<file path="config.mk">
export PLATFORM = ihp-sg13g2
export DESIGN_NAME = mem_stage
export DESIGN_NICKNAME = d
export VERILOG_FILES = /design/src/rtl/mips_mem_pkg.sv /design/src/rtl/load_extend.sv /design/src/rtl/mem_stage.sv
export SDC_FILE = /design/constraint.sdc
export NUM_CORES = 1
export LEC_CHECK = 0
export BUFFER_PORTS_ARGS = -buffer_cell sg13g2_buf_2
export CAP_MARGIN = 5
export CORE_MARGIN = 20
export CORE_UTILIZATION = 51
export DETAILED_ROUTE_END_ITERATION = 12
export PLACE_DENSITY = 0.82
export SYNTH_ARGS = -nofsm -noshare
export SYNTH_HDL_FRONTEND = slang
export SYNTH_SLANG_ARGS = --single-unit
</file>
<file path="constraint.sdc">
create_clock -name clk -period 1.2 [get_ports clk]
set_input_delay 0.12 -clock clk [delete_from_list [all_inputs] [get_ports clk]]
set_output_delay 0.12 -clock clk [all_outputs]
set_load 0.02 [all_outputs]
</file>
<file path="src/rtl/mips_mem_pkg.sv">
// Shared encodings for the MIPS MEM stage: access sizes, FSM states, byte-enable generation.
package mips_mem_pkg;

    localparam logic [1:0] MEM_BYTE = 2'b00;
    localparam logic [1:0] MEM_HALF = 2'b01;
    localparam logic [1:0] MEM_WORD = 2'b10;

    localparam logic [1:0] ST_IDLE = 2'd0;
    localparam logic [1:0] ST_REQ  = 2'd1;
    localparam logic [1:0] ST_DONE = 2'd2;

    // Lane 0 is bits 7:0 (little-endian).
    function automatic logic [3:0] gen_be(input logic [1:0] size, input logic [1:0] addr_lo);
        logic [3:0] be;
        case (size)
            MEM_BYTE: be = 4'b0001 << addr_lo;
            MEM_HALF: be = addr_lo[1] ? 4'b1100 : 4'b0011;
            MEM_WORD: be = 4'b1111;
            default:  be = 4'b0000;
        endcase
        return be;
    endfunction

endpackage

</file>
<file path="src/rtl/load_extend.sv">
// Selects the addressed lane of a read word and sign- or zero-extends it to 32 bits.
module load_extend
    import mips_mem_pkg::*;
(
    input  logic [31:0] i_rdata,
    input  logic [1:0]  i_addr_lo,
    input  logic [1:0]  i_size,
    input  logic        i_unsigned,
    output logic [31:0] o_data
);

    logic [7:0]  w_byte;
    logic [15:0] w_half;

    assign w_byte = 8'(i_rdata >> {i_addr_lo, 3'b000});
    assign w_half = i_addr_lo[1] ? i_rdata[31:16] : i_rdata[15:0];

    always_comb begin
        o_data = i_rdata;
        case (i_size)
            MEM_BYTE: o_data = {{24{~i_unsigned & w_byte[7]}}, w_byte};
            MEM_HALF: o_data = {{16{~i_unsigned & w_half[15]}}, w_half};
            default:  o_data = i_rdata;
        endcase
    end

endmodule

</file>
<file path="src/rtl/mem_stage.sv">
// MIPS MEM stage: steers loads/stores onto a req/ack bus, stalls upstream while busy,
// and aborts accesses that the bus never acknowledges.
module mem_stage
    import mips_mem_pkg::*;
#(
    parameter int unsigned TIMEOUT_CYCLES = 16,
    parameter int unsigned CNT_W          = 8
) (
    input  logic        clk,
    input  logic        rst,
    input  logic [31:0] alu_result,
    input  logic [31:0] write_data,
    input  logic [4:0]  rd,
    input  logic        RegWrite,
    input  logic        MemToReg,
    input  logic        MemRead,
    input  logic        MemWrite,
    input  logic [1:0]  mem_size,
    input  logic        mem_unsigned,
    output logic        bus_req,
    output logic        bus_we,
    output logic [31:0] bus_addr,
    output logic [31:0] bus_wdata,
    output logic [3:0]  bus_be,
    input  logic [31:0] bus_rdata,
    input  logic        bus_ack,
    output logic [31:0] alu_result_out,
    output logic [31:0] memoryread,
    output logic [4:0]  rd_out,
    output logic        RegWrite_out,
    output logic        MemToReg_out,
    output logic        stall,
    output logic        misaligned,
    output logic        bus_error
);

    localparam logic [CNT_W-1:0] LP_CNT_LIMIT = CNT_W'(TIMEOUT_CYCLES - 1);

    logic [1:0]       r_state;
    logic             r_bus_req;
    logic             r_bus_we;
    logic [31:0]      r_bus_addr;
    logic [31:0]      r_bus_wdata;
    logic [3:0]       r_bus_be;
    logic [CNT_W-1:0] r_cnt;
    logic [31:0]      r_rdata;
    logic             r_abort;

    logic        w_access;
    logic        w_fault;
    logic        w_start;
    logic        w_timeout;
    logic        w_idle;
    logic        w_req;
    logic        w_done;
    logic [31:0] w_wdata;
    logic [31:0] w_ext;

    // A simultaneous MemRead/MemWrite is treated as a load.
    assign w_access  = MemRead | MemWrite;
    assign w_fault   = w_access & ((mem_size == 2'b11) |
                                   ((mem_size == MEM_HALF) & alu_result[0]) |
                                   ((mem_size == MEM_WORD) & (alu_result[1:0] != 2'b00)));
    assign w_idle    = (r_state == ST_IDLE);
    assign w_req     = (r_state == ST_REQ);
    assign w_done    = (r_state == ST_DONE);
    assign w_start   = w_idle & w_access & ~w_fault;
    assign w_timeout = (TIMEOUT_CYCLES != 0) && (r_cnt == LP_CNT_LIMIT);

    always_comb begin
        w_wdata = write_data;
        case (mem_size)
            MEM_BYTE: w_wdata = {4{write_data[7:0]}};
            MEM_HALF: w_wdata = {2{write_data[15:0]}};
            default:  w_wdata = write_data;
        endcase
    end

    always_ff @(posedge clk) begin
        if (rst) begin
            r_state     <= ST_IDLE;
            r_bus_req   <= 1'b0;
            r_bus_we    <= 1'b0;
            r_bus_addr  <= '0;
            r_bus_wdata <= '0;
            r_bus_be    <= '0;
            r_cnt       <= '0;
            r_rdata     <= '0;
            r_abort     <= 1'b0;
        end else begin
            case (r_state)
                ST_IDLE: begin
                    if (w_start) begin
                        r_bus_req   <= 1'b1;
                        r_bus_we    <= MemWrite & ~MemRead;
                        r_bus_addr  <= {alu_result[31:2], 2'b00};
                        r_bus_wdata <= w_wdata;
                        r_bus_be    <= gen_be(mem_size, alu_result[1:0]);
                        r_cnt       <= '0;
                        r_abort     <= 1'b0;
                        r_state     <= ST_REQ;
                    end
                end
                ST_REQ: begin
                    if (bus_ack) begin
                        r_rdata   <= bus_rdata;
                        r_bus_req <= 1'b0;
                        r_state   <= ST_DONE;
                    end else if (w_timeout) begin
                        r_bus_req <= 1'b0;
                        r_abort   <= 1'b1;
                        r_state   <= ST_DONE;
                    end else begin
                        r_cnt <= r_cnt + CNT_W'(1);
                    end
                end
                default: r_state <= ST_IDLE;
            endcase
        end
    end

    load_extend u_load_extend (
        .i_rdata    (r_rdata),
        .i_addr_lo  (alu_result[1:0]),
        .i_size     (mem_size),
        .i_unsigned (mem_unsigned),
        .o_data     (w_ext)
    );

    assign bus_req   = r_bus_req;
    assign bus_we    = r_bus_we;
    assign bus_addr  = r_bus_addr;
    assign bus_wdata = r_bus_wdata;
    assign bus_be    = r_bus_be;

    // Inputs are frozen by stall, so DONE can reuse them for writeback and lane select.
    assign alu_result_out = alu_result;
    assign rd_out         = rd;
    assign MemToReg_out   = MemToReg;
    assign memoryread     = (w_done & MemRead & ~r_abort) ? w_ext : 32'h0;
    assign stall          = ~rst & (w_start | w_req);
    assign misaligned     = ~rst & w_idle & w_fault;
    assign bus_error      = ~rst & w_done & r_abort;
    assign RegWrite_out   = ~rst & RegWrite & ((w_idle & ~w_access) | (w_done & ~r_abort));

endmodule

</file>
[Word level (Yosys, flattened, before mapping)]
Cells that the tools add are included.
Word-level totals
  register bits after elaboration: 111
  input bits: 111
  output and inout bits: 144
  logic and storage cells: 85
Cells by class
  add/subtract/negate cells: 1
  eq/ne operators: 11
  shift-type cells: 2
  muxes and demuxes: 22
  bitwise operators: 30
  reductions and logical operators: 10
Operators by type and width (number)
  $pmux W32 S2: 2
  $mux W32: 1
  $shr A32 B5 Y8: 1
  $mux W8: 3
  $and A1 B1 Y1: 19
  $mux W16: 1
  $pmux W8 S2: 1
  $pmux W4 S3: 1
  $add A8 B1 Y8 const B: 1
  $eq A8 B4 Y1 const B: 1
  $ne A2 B2 Y1 const B: 4
  $reduce_and A4 Y1: 2
  $eq A2 B2 Y1 const B: 3
  $mux W1: 6
  $mux W2: 3
  $not A1 Y1: 6
  $reduce_and A2 Y1: 3
  $or A1 B1 Y1: 5
  $eq A2 B1 Y1 const B: 2
  $logic_not A2 Y1: 2
  $mux W4: 1
  $pmux W1 S2: 2
  $pmux W2 S2: 1
  $reduce_bool A2 Y1: 2
  other kinds (3): 3

[Depth between registers and ports, before layout]
Gate-level depths: netlist of the first run.
  depth after elaboration: 9
  mapped depth: 8
  depth with buffers taken out: 4

[Modules after synthesis]
A second synthesis of the first run with hierarchy kept.
Second synthesis, totals
  cells, all modules: 758
  area total of the unflattened synthesis: 11528.1 um2
By module, submodules not included
  mem_stage: times used 1, cells each 634, area an instance 10307.6 um2, sequential area each 5437.8 um2
  load_extend: times used 1, cells each 124, area an instance 1220.5 um2, sequential area each 0.0 um2

[Worst setup path before layout of the first run]
Ideal clock, no wire load.
  path type: reg2out
  start: reg r_state[1]
  end: out memoryread[21]
  arrival time: 1.032 ns
  required time: 1.080 ns
  slack: 0.048 ns
  stages on the path, launching flop included: 8
  path buffers: 3
  cells stage by stage: dfrbpq_1 > buf_8 > nand2b_2 > or3_1 > buf_4 > nor4_2 > buf_8 > a21o_1
Between the ends
  cells in the longest elaborated chain, start to end: 4
RTL lines
  from (decl): RTL line mem_stage.sv:39  | logic [1:0] r_state;
  from (signal assigned): RTL line mem_stage.sv:81  | r_state <= ST_IDLE;
  from (signal assigned): RTL line mem_stage.sv:101  | r_state <= ST_REQ;
  from (signal assigned): RTL line mem_stage.sv:108  | r_state <= ST_DONE;
  $eq A2 B2 Y1: RTL line mem_stage.sv:66  | assign w_done = (r_state == ST_DONE);
  $and A1 B1 Y1 (2 in a row): RTL line mem_stage.sv:140  | assign memoryread = (w_done & MemRead & ~r_abort) ? w_ext : 32'h0;
  $mux W32: RTL line mem_stage.sv:140
  to (decl): RTL line mem_stage.sv:28  | output logic [31:0] memoryread,
Every way passes these cells.

[Worst setup path after layout of the first run]
  start: reg r_abort
  end: out memoryread[22]
Between the ends
  cells in the longest elaborated chain, start to end: 3
RTL lines
  from (decl): RTL line mem_stage.sv:47  | logic r_abort;
  from (signal assigned): RTL line mem_stage.sv:89  | r_abort <= 1'b0;
  from (signal assigned): RTL line mem_stage.sv:100  | r_abort <= 1'b0;
  from (signal assigned): RTL line mem_stage.sv:111  | r_abort <= 1'b1;
  $not A1 Y1: RTL line mem_stage.sv:140
  $and A1 B1 Y1: RTL line mem_stage.sv:140
  $mux W32: RTL line mem_stage.sv:140
Every way passes these cells.

==> impl_summary.txt, run 1 <==
----------------------------------------------------
[Floorplanning]
  Horizontal die dimension ... 188 um
  Area enclosed by the die boundary ... 35400 um2
  Number of top-level pins ... 255
  Count of inserted tapcells ... 0
  Area of the placeable core ... 21200 um2
  Y dimension of the die ... 188 um
  Effective utilization at floorplan ... 0.527
  Core Rows ... 38

[Global routing]
  Maximum number of pins on one net before global-route repair ... 17
  Global-route wire length before repair ... 48.7 mm
  Remaining Overflow, GRT ... 0
  Global Route Usage Sum ... 0.122
  Vias in the first global route ... 6405
  Number of antenna violations at the first check in global routing ... 0

[Run status]
  Status ... finished with violations
  Failing checks ... max-fanout violations, negative setup slack

[Clocking]
  Root Buffer Master ... buf_8
  CTS tree ... built
  Source-to-sink clock delay at the later pin of the worst-skew pair ... 0.30 ns
  Inserted Clock Buffers ... 17
  Clock transition at the register clock pins on the worst setup and hold paths after CTS ... 0.03 ns
  Sink Count ... 111
  H-tree depth reported by CTS ... 4
  CTS max path bufs ... 2

[Drt]
  Post-detailed-route via-to-cell ratio ... 5.94
  # DRC ... 0
  1st-iter DRT viols ... 560
  Total via count after detailed routing ... 6945
  Drt first pass iters ... 4
  Routed wire per std cell ... 31.7 um
  Number of nets with antenna violations after routing ... 0
  Wire length after detailed routing ... 37.1 mm

[Layout]
  Area added between synthesis and finish ... 57.1%
  Area of the multi-input gates ... 5240 um2
  Final standard cell count with taps included and fillers excluded ... 1170
  Fraction of layout instances using a drive strength above 1 ... 0.372
  Area taken by flip-flops and latches ... 5450 um2
  Core Util, Final ... 0.829
  Antenna cell count ... 0
  Nets ... 1282
  Number of fillers in the final layout ... 680

[Flow run]
  Count of maximum capacitance violations ... 0

[Synth]
  Synth Warn # ... 1
  Post-Synthesis Cell Area ... 11200 um2
  Sequential cell area fraction in the yosys report ... 0.486
  Number of cells produced by synthesis ... 719
  Average cell area after synthesis ... 15.6 um2
  Flip-flop and latch count after synthesis ... 111
  Number of library cell types mapped by synthesis ... 33

[Worst hold path]
  HP Class ... in2reg

[STA]
  Setup repair after global routing missed its margin ... yes
  Worst relative slew slack ... 0.907
  Worst clock skew ... 0.00695 ns
  Worst-case setup margin in the final layout ... -0.280 ns
  Final hold violation count ... 0
  Hold slack ... 0.0158 ns
  Maximum clock rate ... 676 MHz
  Max Slew Vio Count ... 0
  Number of max-fanout violations in the final report ... 1
  Post-route fraction of the period consumed by the critical path ... 1.23
  Transition at the pin with the smallest max-transition slack ... 0.233 ns
  Setup TNS ... -15.20 ns
  Final worst path period need ... 1.48 ns
  Final-report setup violation count ... 104

[Power and ir drop]
  Worst vdd rail ir drop ... 8.58 mV
  Power density over the cells ... 580 nW/um2
  Cell leakage power ... 0.424 uW

[Placed design]
  Hpwl dp ... 23.1 mm
  Count of port buffers added during placement ... 240
  Last weighted congestion value of the routability-driven placer ... 0.639
  Total instance count after detailed placement ... 1077

[Setup path]
  Reg-to-reg endpoint ... bus_addr[25]
  Worst R2R Setup Slack ... -0.23 ns
  Launching element of the worst setup path ... r_abort
  Worst EP required ... 1.08 ns
  Crit path top cell by count ... buf_8
  Cell with the largest stage delay on the worst path ... or3_1
  Setup crit end ... memoryread[22]
  Length in cells of the worst reg-to-reg path ... 12
  CP peak stage delay ... 0.19 ns
  Type of destination of the critical path ... output pin
  Worst Path Max Fanout ... 8
  Crit-path cells ... nand2b_2 -> or3_1 -> buf_1 -> nor2_2 -> buf_8 -> a21o_1 -> buf_8
  Reg-to-Reg Start ... r_state[1]
  Arrival time of the worst setup path ... 1.36 ns
  Crit Path Category ... reg2out
  Element type at the critical path start ... flip-flop

----------------------------------------------------
## power by group
group	internal, uW	total (uW)	switching (uW)
clock	2000	3100	1100
sequential	5270	5360	89.2
combinational	886	1740	854
total	8160	10200	2040
## critical path: cells and delay by family, from the launching register on
kind,cells,cell delay (ns)
AND/OR/NAND/NOR,3,0.43
buffers and inverters,3,0.32
flip-flops,1,0.17
AO/OA/AOI/OAI,1,0.14
## metal layers
layer	GRT usage	wire, um
Metal2	0.327	19700
Metal3	0.175	15100
Metal4	0.00251	2310
Metal5	0	5
## layout make-up
cell class                      instances  share of cell area
Sequential cell                       111               0.309
Clock buffer                           17              0.0426
Clock inverter                          1            0.000309
Timing Repair Buffer                  422               0.300
Tie cell                              113              0.0466
Inverter                                9             0.00309
Multi-Input combinational cell        497               0.298
## sequential cells by signal (all words and copies together) (netlist names)
| register | count |
|---|---|
| bus_wdata | 32 |
| r_rdata | 32 |
| bus_addr | 30 |
| r_cnt | 8 |
| bus_be | 4 |
| r_state | 2 |
| bus_req | 1 |
| bus_we | 1 |
| r_abort | 1 |
## layout by cell type, fill, tap and decap left out, drive strengths merged, types with 3 or more instances in the layout
cell	count
a21o	19
a21oi	125
a22oi	15
and2	22
and3	4
buf	392
dfrbpq	111
dlygate4sd3	47
inv	10
mux2	32
nand2	135
nand2b	61
nand3	7
nor2	18
nor2b	9
nor3	13
nor4	9
o21ai	13
or2	3
or3	3
tiehi	111
## through the flow
| step | setup WS (ns) | total power (uW) | cell area (um2) |
|---|---|---|---|
| 3_3_place_gp | -0.0382 | 6580 | 14300 |
| 2_1_floorplan | 0.0476 | 6120 | 12000 |
| 6_report | -0.280 | 10200 | 17600 |
| 3_5_place_dp | -0.118 | 6600 | 14300 |
| 5_1_grt | -0.353 | 10400 | 17600 |
| 4_1_cts | -0.254 | 9930 | 16800 |
## cell families after synthesis
kind of cell | share of synthesized area
xor gates and xnor gates | 0.00130
AOI/OAI and AO/OA | 0.150
buffers and inverters | 0.0893
other | 0.00130
and+or+nand+nor | 0.217
DFF | 0.486
muxes | 0.0552
## cell usage after synthesis, drive strengths merged
library cell    n  area (um2)
or3             3        38.1
a21oi         125        1130
nand2         135         980
and4            1        14.5
nor2           18         131
tiehi           1        7.26
nor3           13         118
inv             9        49.0
a21o           19         241
and3            4        50.8
dfrbpq        111        5440
and2           22         200
nand2b         61         559
tielo           1        7.26
o21ai          13         118
a22oi          15         163
or2             3        27.2
a221oi          2        29.0
nand4           2        21.8
nand3b          2        25.4
buf           100         951
mux2           32         581
nor4            9         120
nand3           7        63.5
xnor2           1        14.5
mux4            1        38.1
nor2b           9        81.6
## repair_timing
item / CTS / global route
cloned: 0 / 0
setup endpoints to repair: 88 / 144
setup buffers: 28 / 18
gates resized for setup: 110 / 103
pin swaps: 23 / 26
hold buffers: 46 / 1
endpoints found under the hold margin: 46 / 1
## worst min path at each step
| stage | from | to | slack, ns | depth (start not counted) |
|---|---|---|---|---|
| after CTS | alu_result[26] | bus_addr[26] | 0.0004 | 3 |
| after global routing | alu_result[2] | bus_addr[2] | -0.01 | 3 |
| final | alu_result[2] | bus_addr[2] | 0.02 | 3 |
| after global placement | rd[1] | rd_out[1] | 0.24 | 0 |
| after floorplan | alu_result[10] | bus_addr[10] | 0.23 | 2 |
| after detailed placement | rd[1] | rd_out[1] | 0.24 | 0 |
No activity file was read; power rests on OpenSTA's default activity.
==> run 2: changes to the inputs <==
- CELL_PAD_IN_SITES_DETAIL_PLACEMENT: not set -> 0
- CELL_PAD_IN_SITES_GLOBAL_PLACEMENT: not set -> 1
- CORE_UTILIZATION: 51 -> 42
- PLACE_DENSITY: 0.82 -> not set
- PLACE_DENSITY_LB_ADDON: not set -> 0.1
- clock period: 1.2 -> 1.9 ns (I/O delays scaled with it)
==> run 2 against run 1 <==
Net effect:
- the run ends with max-fanout violations unresolved
- critical path depth stayed put
- sequential power shrank 37%
- critical path type unchanged
- cell count is 8.8% lower
- routed wire length decreased by 23%
- clock skew fell by 0.0051 ns
- power down 41%
- via count decreased by 19%
- largest cell class unchanged
- utilization shrank 26 points
- clock power is 38% lower
==> impl_summary.txt, run 2 (synthesis results as in run 1) <==
----------------------------------------------------
[Power and ir drop]
  Worst vdd rail ir drop ... 11.0 mV (was 8.58 mV)
  Cell leakage power ... 0.773 uW (was 0.424 uW)
  Power density over the cells ... 412 nW/um2 (was 580 nW/um2)

[Global routing]
  Global-route wire length before repair ... 42.6 mm (was 48.7 mm)
  Maximum number of pins on one net before global-route repair ... 17 (unchanged)
  Global Route Usage Sum ... 0.0912 (was 0.122)
  Vias in the first global route ... 5840 (was 6405)
  Remaining Overflow, GRT ... 0 (unchanged)
  Number of antenna violations at the first check in global routing ... 0 (unchanged)

[Setup path]
  Element type at the critical path start ... flip-flop (unchanged)
  Crit Path Category ... reg2out (unchanged)
  Buffers & Inverters on Critical Path ... 3 (unchanged)
  Reg-to-reg endpoint ... bus_addr[21] (was bus_addr[25])
  Length in cells of the worst reg-to-reg path ... 7 (was 12)
  Reg-to-Reg Start ... r_state[1] (unchanged)
  Cell with the largest stage delay on the worst path ... dfrbpq_1 (was or3_1)
  Cell class contributing the biggest share of worst-path delay ... simple AND/OR/NAND/NOR gates (unchanged)
  Crit-path cells ... nand2b_2 -> or3_1 -> nor4_2 -> buf_2 -> buf_1 -> a21o_1 -> buf_2 (was nand2b_2 -> or3_1 -> buf_1 -> nor2_2 -> buf_8 -> a21o_1 -> buf_8)
  Arrival time of the worst setup path ... 1.50 ns (was 1.36 ns)
  Type of destination of the critical path ... output pin (unchanged)
  Worst Path Max Fanout ... 8 (unchanged)
  CP peak stage delay ... 0.25 ns (was 0.19 ns)
  Crit path top cell by count ... buf_2 (was buf_8)
  Worst EP required ... 1.71 ns (was 1.08 ns)
  Worst R2R Setup Slack ... 0.51 ns (was -0.23 ns)

[STA]
  Maximum clock rate ... 593 MHz
  Final worst path period need ... 1.69 ns
  Final hold violation count ... 0 (unchanged)
  Transition at the pin with the smallest max-transition slack ... 0.400 ns (was 0.233 ns)
  Max Slew Vio Count ... 0 (unchanged)
  Final-report setup violation count ... 0 (was 104)
  Number of max-fanout violations in the final report ... 1 (unchanged)
  Worst clock skew ... 0.00188 ns (was 0.00695 ns)
  Setup repair after global routing missed its margin ... no (was yes)
  Setup TNS ... 0 ns (was -15.20 ns)
  Worst relative slew slack ... 0.841 (was 0.907)
  Post-route fraction of the period consumed by the critical path ... 0.887

[Layout]
  Antenna cell count ... 0 (unchanged)
  Most common cell after layout, fill and taps aside ... buf_2 (unchanged)
  Nets ... 1179 (was 1282)
  Area added between synthesis and finish ... 30.2% (was 57.1%)
  Area taken by flip-flops and latches ... 5440 um2 (was 5450 um2)
  Highest-count cells in the layout ignoring fill and taps ... buf_2, nand2_1, a21oi_1 (was buf_2, tiehi, dfrbpq_1)
  Fraction of layout instances using a drive strength above 1 ... 0.249 (was 0.372)
  Number of fillers in the final layout ... 1485 (was 680)
  Area of the multi-input gates ... 4750 um2 (was 5240 um2)
  Core Util, Final ... 0.565 (was 0.829)

[Run status]
  Status ... finished with violations (unchanged)
  Failing checks ... max-fanout violations (was max-fanout violations, negative setup slack)

[Drt]
  Number of nets with antenna violations after routing ... 0 (unchanged)
  Routed wire per std cell ... 26.9 um (was 31.7 um)
  WL Metal3 ... 13.2 mm (was 15.1 mm)
  # DRC ... 0 (unchanged)
  1st-iter DRT viols ... 303 (was 560)
  Wire length on Metal4 ... 329 um (was 2.31 mm)
  Drt first pass iters ... 4 (unchanged)
  Total via count after detailed routing ... 5630 (was 6945)
  Post-detailed-route via-to-cell ratio ... 5.28 (was 5.94)
  Wire length after detailed routing ... 28.7 mm (was 37.1 mm)
  Total routed wire length on the Metal2 layer ... 15.1 mm (was 19.7 mm)

[Clocking]
  Root Buffer Master ... buf_8 (unchanged)
  Sink Count ... 111 (unchanged)
  CTS tree ... built (unchanged)
  H-tree depth reported by CTS ... 4 (unchanged)
  Inserted Clock Buffers ... 17 (unchanged)
  Hold buffer count at cts ... 0 (was 46)
  Clock transition at the register clock pins on the worst setup and hold paths after CTS ... 0.03 ns (about the same)
  Source-to-sink clock delay at the later pin of the worst-skew pair ... 0.30 ns (about the same)
  CTS max path bufs ... 2 (unchanged)

[Floorplanning]
  Count of inserted tapcells ... 0 (unchanged)
  Area enclosed by the die boundary ... 41300 um2 (was 35400 um2)
  Number of top-level pins ... 255 (unchanged)
  Y dimension of the die ... 203 um (was 188 um)
  Area of the placeable core ... 25800 um2 (was 21200 um2)
  Core Rows ... 42 (was 38)
  Horizontal die dimension ... 203 um (was 188 um)
  Effective utilization at floorplan ... 0.434 (was 0.527)

[Flow run]
  Count of maximum capacitance violations ... 0 (unchanged)

[Worst hold path]
  Hold Path Depth ... 3 (unchanged)
  HP Class ... in2reg (unchanged)
  Hold wc startpoint ... bus_rdata[26] (was alu_result[2])
  End of the worst hold path ... r_rdata[26] (was bus_addr[2])

[Placed design]
  Last weighted congestion value of the routability-driven placer ... 0.597 (was 0.639)
  Count of port buffers added during placement ... 240 (unchanged)
  Hpwl dp ... 23.9 mm (was 23.1 mm)

----------------------------------------------------
## run 2: changes by cell type in the layout (fill, tap and decap cells not counted), moves of 8 or more
cell / previous run / this run
buf_16: 29 / 16
nor3_1: 5 / 13
buf_8: 53 / 2
buf_1: 65 / 75
dlygate4sd3_1: 47 / 0
a21oi_1: 75 / 125
a21oi_2: 50 / 0
nor3_2: 8 / 0
nand2_2: 30 / 0
nand2_1: 105 / 135
## run 2: worst max-delay path by stage
stage                       start        endpoint  slack (ns)  cells past startpoint
floorplan           alu_result[1]           stall        0.63                      8
global placement    alu_result[1]  memoryread[28]        0.35                      8
detailed placement  alu_result[1]  memoryread[26]        0.32                      8
CTS                    r_state[1]  memoryread[26]        0.03                      6
global route           r_state[1]   memoryread[5]        0.09                      6
finish                 r_state[1]  memoryread[26]        0.21                      7
## run 2: layout make-up
| class | instances | share of cell area |
|---|---|---|
| tie | 113 | 0.0562 |
| clock buffer | 17 | 0.0514 |
| multi-input combinational | 497 | 0.326 |
| timing repair buffer | 319 | 0.190 |
| sequential | 111 | 0.373 |
| clock inverter | 1 | 0.000373 |
| inverter | 9 | 0.00336 |
## run 2: repair_timing
action,4_1_cts,5_1_grt
resized for setup,0,1
endpoints found under the hold margin,0,0
endpoints found under the setup margin,0,8
setup buffers,0,2
## run 2: stage by stage
stage	hold WS (ns)	total power (uW)	instance area [um2]	worst slack, ns	std cells
6_report	0.0607	6000	14600	0.214	1067
5_1_grt	0.0402	6200	14600	0.0936	1067
4_1_cts	0.0446	6050	14600	0.0330	1065
3_5_place_dp	0.278	4120	13800	0.315	1047
3_3_place_gp	0.281	4110	13800	0.351	1047
2_1_floorplan	0.271	3860	12000	0.631	830
## run 2: report_power, final
group / internal, uW / switching, uW / total, uW
registers: 3330 / 49.0 / 3380
logic: 308 / 399 / 707
clock network: 1260 / 658 / 1920
## run 2: routing by layer
metal,GRT usage,vias up,share of wire
Metal1,-,3051,-
Metal5,0,-,0.00056
Metal4,0,4,0.011
Metal2,0.224,2508,0.53
Metal3,0.149,67,0.46
## run 2: worst reg2reg max path, stage delays in order, from the launching register on
cell      delay (ns)
dfrbpq_1        0.23
or2_1           0.14
a221oi_1        0.12
buf_1           0.22
buf_1           0.20
buf_1           0.19
nand2b_1        0.11
a21oi_1         0.06
==> run 3: changes to the inputs <==
- SYNTH_HIERARCHICAL: not set -> 1
==> run 3 against run 2 <==
Net effect:
- the run still ends with max-fanout violations unresolved
- clock skew grew 0.0011 ns
- maximum frequency shrank 2.0%
- area after synthesis grew 2.9%
- sequential share of layout area shrank 0.44 points
- worst setup slack lost 0.034 ns
- register-to-register slack gained 0.05 ns
- utilization shrank 1.5 points
- first-iteration DRC count shrank 33%
- die area grew 2.4%
- cell count grew 3.6%
- critical path type unchanged
- largest cell class unchanged
==> impl_summary.txt, run 3 <==
----------------------------------------------------
[Run status]
  Status ... finished with violations (unchanged)
  Failing checks ... max-fanout violations (unchanged)

[Layout]
  Nets ... 1217 (was 1179)
  Most common cell after layout, fill and taps aside ... buf_2 (unchanged)
  Area added between synthesis and finish ... 28.0% (was 30.2%)
  Core Util, Final ... 0.550 (was 0.565)
  Fraction of layout instances using a drive strength above 1 ... 0.243 (was 0.249)
  Highest-count cells in the layout ignoring fill and taps ... buf_2, nand2_1, dfrbpq_1, tiehi, a21oi_1 (was buf_2, nand2_1, a21oi_1)
  Antenna cell count ... 0 (unchanged)

[Clocking]
  Clock transition at the register clock pins on the worst setup and hold paths after CTS ... 0.03 ns (about the same)
  Inserted Clock Buffers ... 17 (unchanged)
  H-tree depth reported by CTS ... 4 (unchanged)
  Root Buffer Master ... buf_8 (unchanged)
  # Post-CTS Setup Buffers ... 0 (unchanged)
  Sink Count ... 111 (unchanged)
  Hold buffer count at cts ... 0 (unchanged)
  CTS max path bufs ... 2 (unchanged)
  CTS tree ... built (unchanged)
  Number of gates resized after CTS ... 0 (unchanged)
  Source-to-sink clock delay at the later pin of the worst-skew pair ... 0.30 ns (about the same)

[Placed design]
  Dpl ws ... 0.362 ns (was 0.315 ns)
  Hpwl dp ... 24.1 mm (was 23.9 mm)
  Count of port buffers added during placement ... 240 (unchanged)
  Last weighted congestion value of the routability-driven placer ... 0.589 (was 0.597)

[Flow run]
  Count of maximum capacitance violations ... 0 (unchanged)

[STA]
  Final hold violation count ... 0 (unchanged)
  Worst-case setup margin in the final layout ... 0.180 ns (was 0.214 ns)
  Worst clock skew ... 0.00296 ns (was 0.00188 ns)
  Final-report setup violation count ... 0 (unchanged)
  Setup repair after global routing missed its margin ... no (unchanged)
  Transition at the pin with the smallest max-transition slack ... 0.376 ns (was 0.400 ns)
  Setup TNS ... 0 ns (unchanged)
  Post-route fraction of the period consumed by the critical path ... 0.905 (was 0.887)
  Number of max-fanout violations in the final report ... 1 (unchanged)
  Maximum clock rate ... 581 MHz (was 593 MHz)
  Final worst path period need ... 1.72 ns (was 1.69 ns)
  Worst relative slew slack ... 0.850 (was 0.841)
  Max Slew Vio Count ... 0 (unchanged)

[Floorplanning]
  Number of top-level pins ... 255 (unchanged)
  Core Rows ... 43 (was 42)
  Count of inserted tapcells ... 0 (unchanged)
  Area enclosed by the die boundary ... 42300 um2 (was 41300 um2)
  Y dimension of the die ... 206 um (was 203 um)
  Area of the placeable core ... 26800 um2 (was 25800 um2)
  Effective utilization at floorplan ... 0.430 (was 0.434)
  Horizontal die dimension ... 206 um (was 203 um)

[Drt]
  Routed wire per std cell ... 25.8 um (was 26.9 um)
  Total via count after detailed routing ... 5710 (was 5630)
  # DRC ... 0 (unchanged)
  Total routed wire length on the Metal2 layer ... 14.6 mm (was 15.1 mm)
  Wire length on Metal4 ... 199 um (was 329 um)
  Drt first pass iters ... 4 (unchanged)
  1st-iter DRT viols ... 203 (was 303)
  Number of nets with antenna violations after routing ... 0 (unchanged)
  WL Metal3 ... 13.8 mm (was 13.2 mm)
  Post-detailed-route via-to-cell ratio ... 5.17 (was 5.28)
  Wire length after detailed routing ... 28.6 mm (was 28.7 mm)

[Power and ir drop]
  Fraction of power spent switching nets ... 0.186 (was 0.184)
  Share of total power in combinational logic ... 0.112 (was 0.118)
  Worst vdd rail ir drop ... 15.6 mV (was 11.0 mV)
  Relative contribution of the clock network to total power ... 0.322 (was 0.320)
  Sequential cell fraction of total power ... 0.566 (was 0.563)
  Internal power contribution ... 4850 uW (was 4900 uW)
  Cell leakage power ... 0.819 uW (was 0.773 uW)
  Power density over the cells ... 404 nW/um2 (was 412 nW/um2)
  Net switching power figure ... 1110 uW (about the same)

[Synth]
  Number of cells produced by synthesis ... 758 (was 719)
  Average cell area after synthesis ... 15.2 um2 (was 15.6 um2)
  Cell type contributing the most total cell area after synthesis ... dfrbpq_1 (unchanged)
  Commonest cells in the synthesized netlist ... nand2_1, dfrbpq_1, a21oi_1 (was nand2_1, a21oi_1, dfrbpq_1)
  Top_reg_cell synth ... dfrbpq_1 (unchanged)
  Synth Warn # ... 4 (was 1)
  Number of library cell types mapped by synthesis ... 36 (was 33)
  Post-Synthesis Cell Area ... 11500 um2 (was 11200 um2)
  Most repeated cell in the gate-level netlist after synthesis ... nand2_1 (unchanged)
  Top area cells in the synthesized netlist ... dfrbpq_1, nand2_1, a21oi_1 (was dfrbpq_1, a21oi_1, nand2_1)
  Share of Yosys cell area claimed by the top area cell type ... 0.472 (was 0.486)
  Flip-flop and latch count after synthesis ... 111 (unchanged)
  Sequential cell area fraction in the yosys report ... 0.472 (was 0.486)

[Setup path]
  Cell with the largest stage delay on the worst path ... nand3b_1 (was dfrbpq_1)
  Type of destination of the critical path ... output pin (unchanged)
  Length in cells of the worst reg-to-reg path ... 5 (was 7)
  CP peak stage delay ... 0.26 ns (was 0.25 ns)
  Reg-to-Reg Start ... r_state[1] (unchanged)
  Arrival time of the worst setup path ... 1.53 ns (was 1.50 ns)
  Worst R2R Setup Slack ... 0.56 ns (was 0.51 ns)
  Crit-path cells ... mux2_2 -> mux2_1 -> nand3b_1 -> buf_1 -> o21ai_1 -> and2_1 -> buf_2 (was nand2b_2 -> or3_1 -> nor4_2 -> buf_2 -> buf_1 -> a21o_1 -> buf_2)
  Worst EP required ... 1.71 ns (about the same)
  Element type at the critical path start ... flip-flop (unchanged)
  Worst Path Max Fanout ... 8 (unchanged)
  Number of cells on the critical path ... 7 (unchanged)
  Reg-to-reg endpoint ... r_rdata[12] (was bus_addr[21])
  Cell class contributing the biggest share of worst-path delay ... simple AND/OR/NAND/NOR gates (unchanged)
  Launching element of the worst setup path ... r_rdata[31] (was r_state[1])
  Buffers & Inverters on Critical Path ... 2 (was 3)
  Crit Path Category ... reg2out (unchanged)
  Setup crit end ... memoryread[17] (was memoryread[26])

[Global routing]
  Remaining Overflow, GRT ... 0 (unchanged)
  Vias in the first global route ... 6214 (was 5840)
  Global-route wire length before repair ... 42.5 mm (was 42.6 mm)
  Number of antenna violations at the first check in global routing ... 0 (unchanged)
  Global Route Usage Sum ... 0.0894 (was 0.0912)
  Maximum number of pins on one net before global-route repair ... 17 (unchanged)

[Worst hold path]
  HP Class ... in2reg (unchanged)

----------------------------------------------------
## run 3: power by group through the flow
stage / sequential [uW] / clock [uW] / combinational (uW)
after global placement: 3400 / 0 / 672
after detailed placement: 3400 / 0 / 671
after global routing: 3380 / 2040 / 739
after floorplan: 3440 / 0 / 397
final: 3370 / 1920 / 668
after CTS: 3370 / 1960 / 673
## run 3: logic make-up (layout without fill, tap and decap cells)
kind of cell              after synthesis  count (layout)  share of synthesized area
other                                   2             113                    0.00126
and+or+nand+nor                       352             352                      0.245
DFF                                   111             111                      0.472
xor gates and xnor gates                3               3                    0.00378
muxes                                  35              35                     0.0552
buffers and inverters                 107             343                     0.0960
AOI/OAI and AO/OA                     148             148                      0.127
## run 3: layout make-up
cell class,count,area (um2)
clock inverter,1,5.44
fill,1608,12100
sequential,111,5440
inverter,11,59.9
multi-input combinational,538,4970
timing repair buffer,314,2720
tie,113,820
clock buffer,17,749
## run 3: per-stage QoR
stage | hold slack, ns | instances | power, uW | area, um2
after global routing | 0.0386 | 1105 | 6160 | 14800
after detailed placement | 0.290 | 1087 | 4070 | 14000
after global placement | 0.286 | 1087 | 4070 | 14000
after CTS | 0.0427 | 1105 | 6000 | 14800
after floorplan | 0.273 | 869 | 3840 | 12300
final | 0.0550 | 1105 | 5960 | 14800
## run 3: worst min-delay path by stage
stage	from	endpoint	slack, ns	cells after the start
final	MemRead	bus_we	0.06	2
after global routing	MemRead	bus_we	0.04	2
after CTS	MemRead	bus_we	0.04	2
after detailed placement	bus_addr[3]	bus_addr[3]	0.29	2
after global placement	bus_wdata[6]	bus_wdata[6]	0.29	2
after floorplan	r_cnt[3]	r_cnt[3]	0.27	2
## run 3: metal layers
metal	part of all wire	track usage
Metal4	0.0070	0.000319
Metal2	0.51	0.209
Metal5	0	0
Metal3	0.48	0.154
## run 3: worst register-to-register path, stage by stage, from the launching register on
cell and delay, ns:
dfrbpq_1 0.24, nand2b_1 0.26, nor2_2 0.30, buf_1 0.21
nand2_1 0.11, a21oi_1 0.09
